### config.mk
export PLATFORM = ihp-sg13g2
export DESIGN_NAME = rob
export DESIGN_NICKNAME = d
export VERILOG_FILES = /design/src/rtl/qu_pkg.sv /design/src/rtl/rob_wcnt.sv /design/src/rtl/rob.sv
export SDC_FILE = /design/constraint.sdc
export NUM_CORES = 2
export LEC_CHECK = 0
export BUFFER_PORTS_ARGS = -buffer_cell sg13g2_buf_2
export CORE_ASPECT_RATIO = 1.25
export CORE_MARGIN = 22
export CORE_UTILIZATION = 60
export CTS_CLUSTER_SIZE = 4
export DETAILED_ROUTE_END_ITERATION = 8
export PLACE_DENSITY = 0.75
export SYNTH_ARGS = -nofsm -noshare
export SYNTH_HDL_FRONTEND = slang
export SYNTH_SLANG_ARGS = --single-unit
export TNS_END_PERCENT = 20
### constraint.sdc
create_clock -name clk -period 7.2 [get_ports clk]
set_input_delay 1.08 -clock clk [delete_from_list [all_inputs] [get_ports clk]]
set_output_delay 1.08 -clock clk [all_outputs]
set_load 0.02 [all_outputs]
### src/rtl/qu_pkg.sv
// Shared types for the Qu Tomasulo core.
// Tag value zero marks a register with no pending writer.
package qu_pkg;

  localparam int QI_W = 6;
  localparam int RF_W = 32;
  localparam int RD_W = 5;

  localparam logic [QI_W-1:0] QI_NONE = '0;

  typedef logic [QI_W-1:0] tag_t;

  typedef struct packed {
    logic            busy;
    logic            done;
    logic [RD_W-1:0] rd;
    logic [RF_W-1:0] data;
  } rob_entry_t;

endpackage

### src/rtl/rob_wcnt.sv
// Per-register count of in-flight ROB writers.
// Same-cycle inc and dec on one register cancel out.
module rob_wcnt #(
  parameter int NREG = 32,
  parameter int CW   = 6
) (
  input  logic                    clk_i,
  input  logic                    clr_i,
  input  logic                    inc_en_i,
  input  logic [$clog2(NREG)-1:0] inc_idx_i,
  input  logic                    dec_en_i,
  input  logic [$clog2(NREG)-1:0] dec_idx_i,
  input  logic [$clog2(NREG)-1:0] rd_idx_i,
  output logic [CW-1:0]           rd_cnt_o
);

  logic [CW-1:0] cnt_q [NREG];
  logic [CW-1:0] cnt_d [NREG];

  always_comb begin
    cnt_d = cnt_q;
    if (inc_en_i)
      cnt_d[inc_idx_i] = cnt_d[inc_idx_i] + CW'(1);
    if (dec_en_i)
      cnt_d[dec_idx_i] = cnt_d[dec_idx_i] - CW'(1);
  end

  always_ff @(posedge clk_i) begin
    if (clr_i) begin
      for (int i = 0; i < NREG; i++)
        cnt_q[i] <= '0;
    end else begin
      cnt_q <= cnt_d;
    end
  end

  assign rd_cnt_o = cnt_q[rd_idx_i];

endmodule

### src/rtl/rob.sv
// Reorder buffer: allocates rename tags, captures CDB
// results, retires in program order into the RF.
module rob
  import qu_pkg::*;
#(
  parameter int ROB_DEPTH = 32,
  parameter int RF_WIDTH  = 32,
  parameter int RF_DEPTH  = 32,
  parameter int QI_WIDTH  = 6
) (
  input  logic                        clk,
  input  logic                        rst,
  input  logic                        flush,
  input  logic                        alloc_valid,
  output logic                        alloc_ready,
  input  logic [$clog2(RF_DEPTH)-1:0] alloc_rd,
  output logic [QI_WIDTH-1:0]         alloc_tag,
  input  logic                        cdb_valid,
  input  logic [QI_WIDTH-1:0]         cdb_tag,
  input  logic [RF_WIDTH-1:0]         cdb_data,
  input  logic [QI_WIDTH-1:0]         lk1_tag,
  input  logic [QI_WIDTH-1:0]         lk2_tag,
  output logic                        lk1_ready,
  output logic                        lk2_ready,
  output logic [RF_WIDTH-1:0]         lk1_data,
  output logic [RF_WIDTH-1:0]         lk2_data,
  output logic                        commit_valid,
  output logic [$clog2(RF_DEPTH)-1:0] commit_rd,
  output logic [RF_WIDTH-1:0]         commit_data,
  output logic [QI_WIDTH-1:0]         commit_tag,
  output logic                        commit_last_writer,
  output logic                        empty,
  output logic                        full
);

  localparam int AW = $clog2(ROB_DEPTH);
  localparam int CW = AW + 1;
  localparam int RW = $clog2(RF_DEPTH);
  localparam logic [QI_WIDTH-1:0] NONE = QI_WIDTH'(QI_NONE);

  logic [ROB_DEPTH-1:0] busy_q, done_q;
  logic [RW-1:0]        rd_q   [ROB_DEPTH];
  logic [RF_WIDTH-1:0]  data_q [ROB_DEPTH];
  logic [AW-1:0]        head_q, tail_q;
  logic [CW-1:0]        count_q, count_d;

  function automatic logic [AW-1:0] t2i(
    input logic [QI_WIDTH-1:0] t
  );
    return AW'(t - QI_WIDTH'(1));
  endfunction

  // Tags above ROB_DEPTH name no entry.
  function automatic logic tag_ok(
    input logic [QI_WIDTH-1:0] t
  );
    return (t != NONE) && (32'(t) <= 32'(ROB_DEPTH));
  endfunction

  logic          alloc_fire, conflict;
  logic          cdb_hit;
  logic [AW-1:0] cdb_idx, lk1_idx, lk2_idx;
  logic          lk1_byp, lk2_byp;
  logic [RW-1:0] rd_h;
  logic [CW-1:0] wcnt_h;

  assign full        = (count_q == CW'(ROB_DEPTH));
  assign empty       = (count_q == '0);
  assign alloc_ready = !full && !flush;
  assign alloc_fire  = alloc_valid && alloc_ready;
  assign alloc_tag   = QI_WIDTH'(tail_q) + QI_WIDTH'(1);

  assign cdb_idx = t2i(cdb_tag);
  assign cdb_hit = cdb_valid && tag_ok(cdb_tag)
                && busy_q[cdb_idx];

  assign lk1_idx   = t2i(lk1_tag);
  assign lk1_byp   = cdb_valid && (cdb_tag == lk1_tag);
  assign lk1_ready = tag_ok(lk1_tag) && busy_q[lk1_idx]
                  && (done_q[lk1_idx] || lk1_byp);
  assign lk1_data  = lk1_byp ? cdb_data : data_q[lk1_idx];

  assign lk2_idx   = t2i(lk2_tag);
  assign lk2_byp   = cdb_valid && (cdb_tag == lk2_tag);
  assign lk2_ready = tag_ok(lk2_tag) && busy_q[lk2_idx]
                  && (done_q[lk2_idx] || lk2_byp);
  assign lk2_data  = lk2_byp ? cdb_data : data_q[lk2_idx];

  // RF data write beats qi write, so a same-rd alloc
  // would lose its tag; hold the commit a cycle.
  assign rd_h     = rd_q[head_q];
  assign conflict = alloc_fire && (alloc_rd == rd_h)
                 && (rd_h != '0);
  assign commit_valid = busy_q[head_q] && done_q[head_q]
                     && !flush && !conflict;
  assign commit_rd    = rd_h;
  assign commit_data  = data_q[head_q];
  assign commit_tag   = QI_WIDTH'(head_q) + QI_WIDTH'(1);
  assign commit_last_writer = (wcnt_h == CW'(1));

  always_comb begin
    count_d = count_q;
    unique case ({alloc_fire, commit_valid})
      2'b10:   count_d = count_q + CW'(1);
      2'b01:   count_d = count_q - CW'(1);
      default: count_d = count_q;
    endcase
  end

  always_ff @(posedge clk) begin
    if (rst || flush) begin
      busy_q  <= '0;
      done_q  <= '0;
      head_q  <= '0;
      tail_q  <= '0;
      count_q <= '0;
    end else begin
      if (cdb_hit)
        done_q[cdb_idx] <= 1'b1;
      if (alloc_fire) begin
        busy_q[tail_q] <= 1'b1;
        done_q[tail_q] <= 1'b0;
        tail_q         <= tail_q + AW'(1);
      end
      if (commit_valid) begin
        busy_q[head_q] <= 1'b0;
        head_q         <= head_q + AW'(1);
      end
      count_q <= count_d;
    end
  end

  always_ff @(posedge clk) begin
    if (!rst && cdb_hit)
      data_q[cdb_idx] <= cdb_data;
    if (!rst && alloc_fire)
      rd_q[tail_q] <= alloc_rd;
  end

  rob_wcnt #(
    .NREG (RF_DEPTH),
    .CW   (CW)
  ) u_wcnt (
    .clk_i     (clk),
    .clr_i     (rst || flush),
    .inc_en_i  (alloc_fire),
    .inc_idx_i (alloc_rd),
    .dec_en_i  (commit_valid),
    .dec_idx_i (rd_h),
    .rd_idx_i  (rd_h),
    .rd_cnt_o  (wcnt_h)
  );

endmodule
==> results.toml <==
[run_status]
status = "finished with violations"
failing_checks = "fanout limit"

[grt]
overflow_left_after_global_routing = 0
global_route_wire_length_before_repair_mm = 710.4
grt_max_degree = 17
antenna_violations_before_repair = 5
first_global_vias = 79680
track_usage_pct = 17.80

[floorplan]
boundaryPins = 180
chipWidth_um = 536.1
floorplan.initialDensity_pct = 60.28
dieArea_um2 = 353300
well_tap_count = 0
core_area_um2 = 301300
die_h_um = 659.1
std_cell_rows = 162

[worst_setup_path]
reg2reg_depth = 23
worst_ep_arrival_time_ps = 6310
regToRegEndpoint = "u_wcnt.cnt_q[107]"
worstPathMaxFanout = 8
worst-r2r-setup-slack_ps = 1410
setup.worst_path.end_class = "register"
worstSetupStartpoint = "alloc_rd[0]"
endpoint = "u_wcnt.cnt_q[107]"
worst_setup_path_start_kind = "input pin"
criticalPathCategory = "input pin to register"
required_ps = 7530

[routing]
routed_via_density = 7.846
first_iter_violations = 9153
route.antenna.remaining_nets = 0
drt_pre_antenna_iters = 6
via_count = 84230
drt_drc_violations_left = 0
totalWireLength_mm = 507.2
dr_wl_cell_um = 47.25

[sta]
timing.final.setup_violations = 0
final_min_period_over_clock_period_pct = 83.00
maxClockFrequency_ghz = 0.1673
clock_period_minus_final_worst_setup_slack_ps = 5976
setup_tns_ps = 0
timing.final.max_slew_violations = 0
grt_setup_unrepaired = "no"
fanout_violations = 1
clock_skew_ps = 31.06
hold_viol = 0
slew_headroom_pct = 48.28
max_slew.worst_pin.slew_ps = 1297

[final_layout]
ff_latch_area_um2 = 71570
finish.net_count = 10780
syn2layout_area_growth_pct = 12.62
multi_input_comb_area_um2 = 89950
layout.cell_area.non_filler_um2 = 204500
post_route_cells_drive_above_1_share_pct = 6.718
fillerInstances = 12830

[synth]
yosys_register_bits = 1461
ys_types = 42
yosys_warnings = 1
syn_area_um2 = 181600
most_instantiated_flip_flop_cell_in_the_synthesis_netlist = "sg13g2_dfrbpq_1"
netlist_instances = 9600
ys_seq_area_share_pct = 39.41
synth_area_per_cell_um2 = 18.92

[clock_network]
cts-resized-gates = 0
number_of_buffers_added_by_the_clock_tree_synthesis_step = 447
clock-root-buffer = "sg13g2_buf_16"
insertion_delay_ps = 480
clock_pin_slew_of_the_registers_on_the_worst_case_setup_and_hold_paths_ps = 20
cts_buffer_depth = 4
cts_tree = "done"
clock_tree.htree_level_count = 6
cts.sinks = 1461
holdBufCountCts = 0
post-cts-setup-buffer-count = 0

[run]
max_capacitance_violation_count = 0

[place]
routabilityCongestion = 0.7513
post-dp-hpwl_mm = 380.2
cell_area_placed_um2 = 183400
port_buffers = 179

[pwr]
static-leakage-power_uw = 7.602
power.density_cell_area_nw_per_um2 = 125.1
total_power_uw = 25590
power.ir.vdd_worst_mv = 3.759

[hold_path]
worstHoldPathType = "register to register"
==> metrics by stage <==
step / hold slack (ps) / instances / setup WS, ps / util (%)
floorplan: 298.6 / 11060 / 3051 / -
global placement: 301.1 / 10270 / 1266 / 60.88
detailed placement: 304.8 / 10270 / 1100 / 60.88
CTS: 311.4 / 10730 / 1319 / 67.88
global route: 323.5 / 10730 / 954.2 / 67.88
finish: 314.3 / 10740 / 1224 / 67.89
==> cell families (layout without fill, tap and decap cells) <==
logic type / after synthesis / count (layout) / share of synthesized area (%)
AO/OA/AOI/OAI: 1476 / 1476 / 8.014
XOR/XNOR: 58 / 58 / 0.4636
buffers and inverters: 2334 / 2007 / 11.06
flip-flops: 1461 / 1461 / 39.41
multiplexers: 2214 / 2214 / 31.52
other: 1 / 1463 / 0.003996
AND/OR/NAND/NOR: 2056 / 2056 / 9.531
==> how the worst min path moves through the flow <==
stage / slack [ps] / startpoint / cells past startpoint / end
final: 310 / rd_q[15][0] / 1 / rd_q[15][0]
after global routing: 320 / rd_q[17][2] / 1 / rd_q[17][2]
after CTS: 310 / done_q[29] / 2 / done_q[29]
after detailed placement: 300 / done_q[29] / 2 / done_q[29]
after global placement: 300 / done_q[10] / 2 / done_q[10]
after floorplan: 300 / rd_q[17][4] / 1 / rd_q[17][4]
==> state kept, by name, summed over array words and instances (netlist names), named ones only <==
name / count
head_q: 5
busy_q: 32
tail_q: 5
done_q: 32
rd_q: 160
u_wcnt.cnt_q: 192
data_q: 1024
count_q: 6
==> synth_stat cells, types with 15 or more instances <==
library cell,n,area [µm²]
sg13g2_and3_1,15,190.5
sg13g2_a21o_1,21,266.7
sg13g2_or2_1,25,226.8
sg13g2_mux4_1,855,32580
sg13g2_and2_1,84,762.0
sg13g2_xnor2_1,42,609.6
sg13g2_nand2b_1,104,943.5
sg13g2_buf_4,174,2526
sg13g2_nand2_1,620,4500
sg13g2_inv_1,187,1018
sg13g2_o21ai_1,740,6713
sg13g2_buf_1,1734,12580
sg13g2_xor2_1,16,232.2
sg13g2_nor2b_1,138,1252
sg13g2_nor3_1,172,1560
sg13g2_or4_1,18,261.3
sg13g2_dfrbpq_1,1461,71570
sg13g2_nand3_1,219,1987
sg13g2_nor4_1,65,707.6
sg13g2_buf_8,95,2241
sg13g2_buf_2,127,1152
sg13g2_a21oi_1,425,3856
sg13g2_a22oi_1,134,1454
sg13g2_or3_1,21,266.7
sg13g2_nand4_1,59,642.3
sg13g2_mux2_1,1359,24660
sg13g2_a221oi_1,153,2221
sg13g2_nor2_1,479,3476
==> critical path: stages <==
cell,delay [ps]
sg13g2_buf_2,120
sg13g2_buf_1,270
sg13g2_nor4_1,470
sg13g2_nand2_1,160
sg13g2_nand4_1,120
sg13g2_or4_1,260
sg13g2_buf_1,210
sg13g2_nand3_1,340
sg13g2_xor2_1,370
sg13g2_buf_1,250
sg13g2_buf_1,270
sg13g2_buf_1,230
sg13g2_o21ai_1,120
sg13g2_a22oi_1,110
sg13g2_nand2_1,150
sg13g2_a221oi_1,200
sg13g2_nand3_1,170
sg13g2_nand3b_1,570
sg13g2_buf_1,270
sg13g2_buf_4,140
sg13g2_buf_1,140
sg13g2_mux2_1,160
sg13g2_a21o_1,110
==> per-layer routing <==
layer | vias up | routed length, µm | global-route usage (%)
Metal1 | 36600 | - | -
Metal2 | 40150 | 224300 | 42.11
Metal3 | 6925 | 207100 | 26.18
Metal4 | 556 | 71570 | 4.686
Metal5 | - | 4248 | 0.2082
==> power breakdown <==
part | total (µW) | internal (µW) | switching (µW)
Combinational | 1730 | 641 | 1090
Clock | 12900 | 9350 | 3540
Sequential | 11000 | 10900 | 7.20
==> cell type report <==
type                            count  area share, %
Clock buffer                      465          10.31
Multi-Input combinational cell   5804          43.98
Antenna cell                        2       0.005323
Tie cell                         1461          5.184
Inverter                          190         0.5083
Timing Repair Buffer             1350          5.016
Clock inverter                      2       0.006210
Sequential cell                  1461          34.99
==> placed cells by master (no fill, tap or decap), drive strengths merged <==
cell type,netlist,routed
a21o,21,21
a21oi,428,428
a221oi,153,153
a22oi,134,134
and2,85,85
and3,17,17
and4,7,7
antennanp,0,2
buf,2141,1815
dfrbpq,1461,1461
inv,190,192
mux2,1359,1359
mux4,855,855
nand2,621,621
nand2b,104,104
nand3,219,219
nand3b,14,14
nand4,59,59
nor2,480,480
nor2b,141,141
nor3,175,175
nor4,70,70
o21ai,740,740
or2,25,25
or3,21,21
or4,18,18
tiehi,1,1461
xnor2,42,42
xor2,16,16
(Power assumes the default switching activity.)
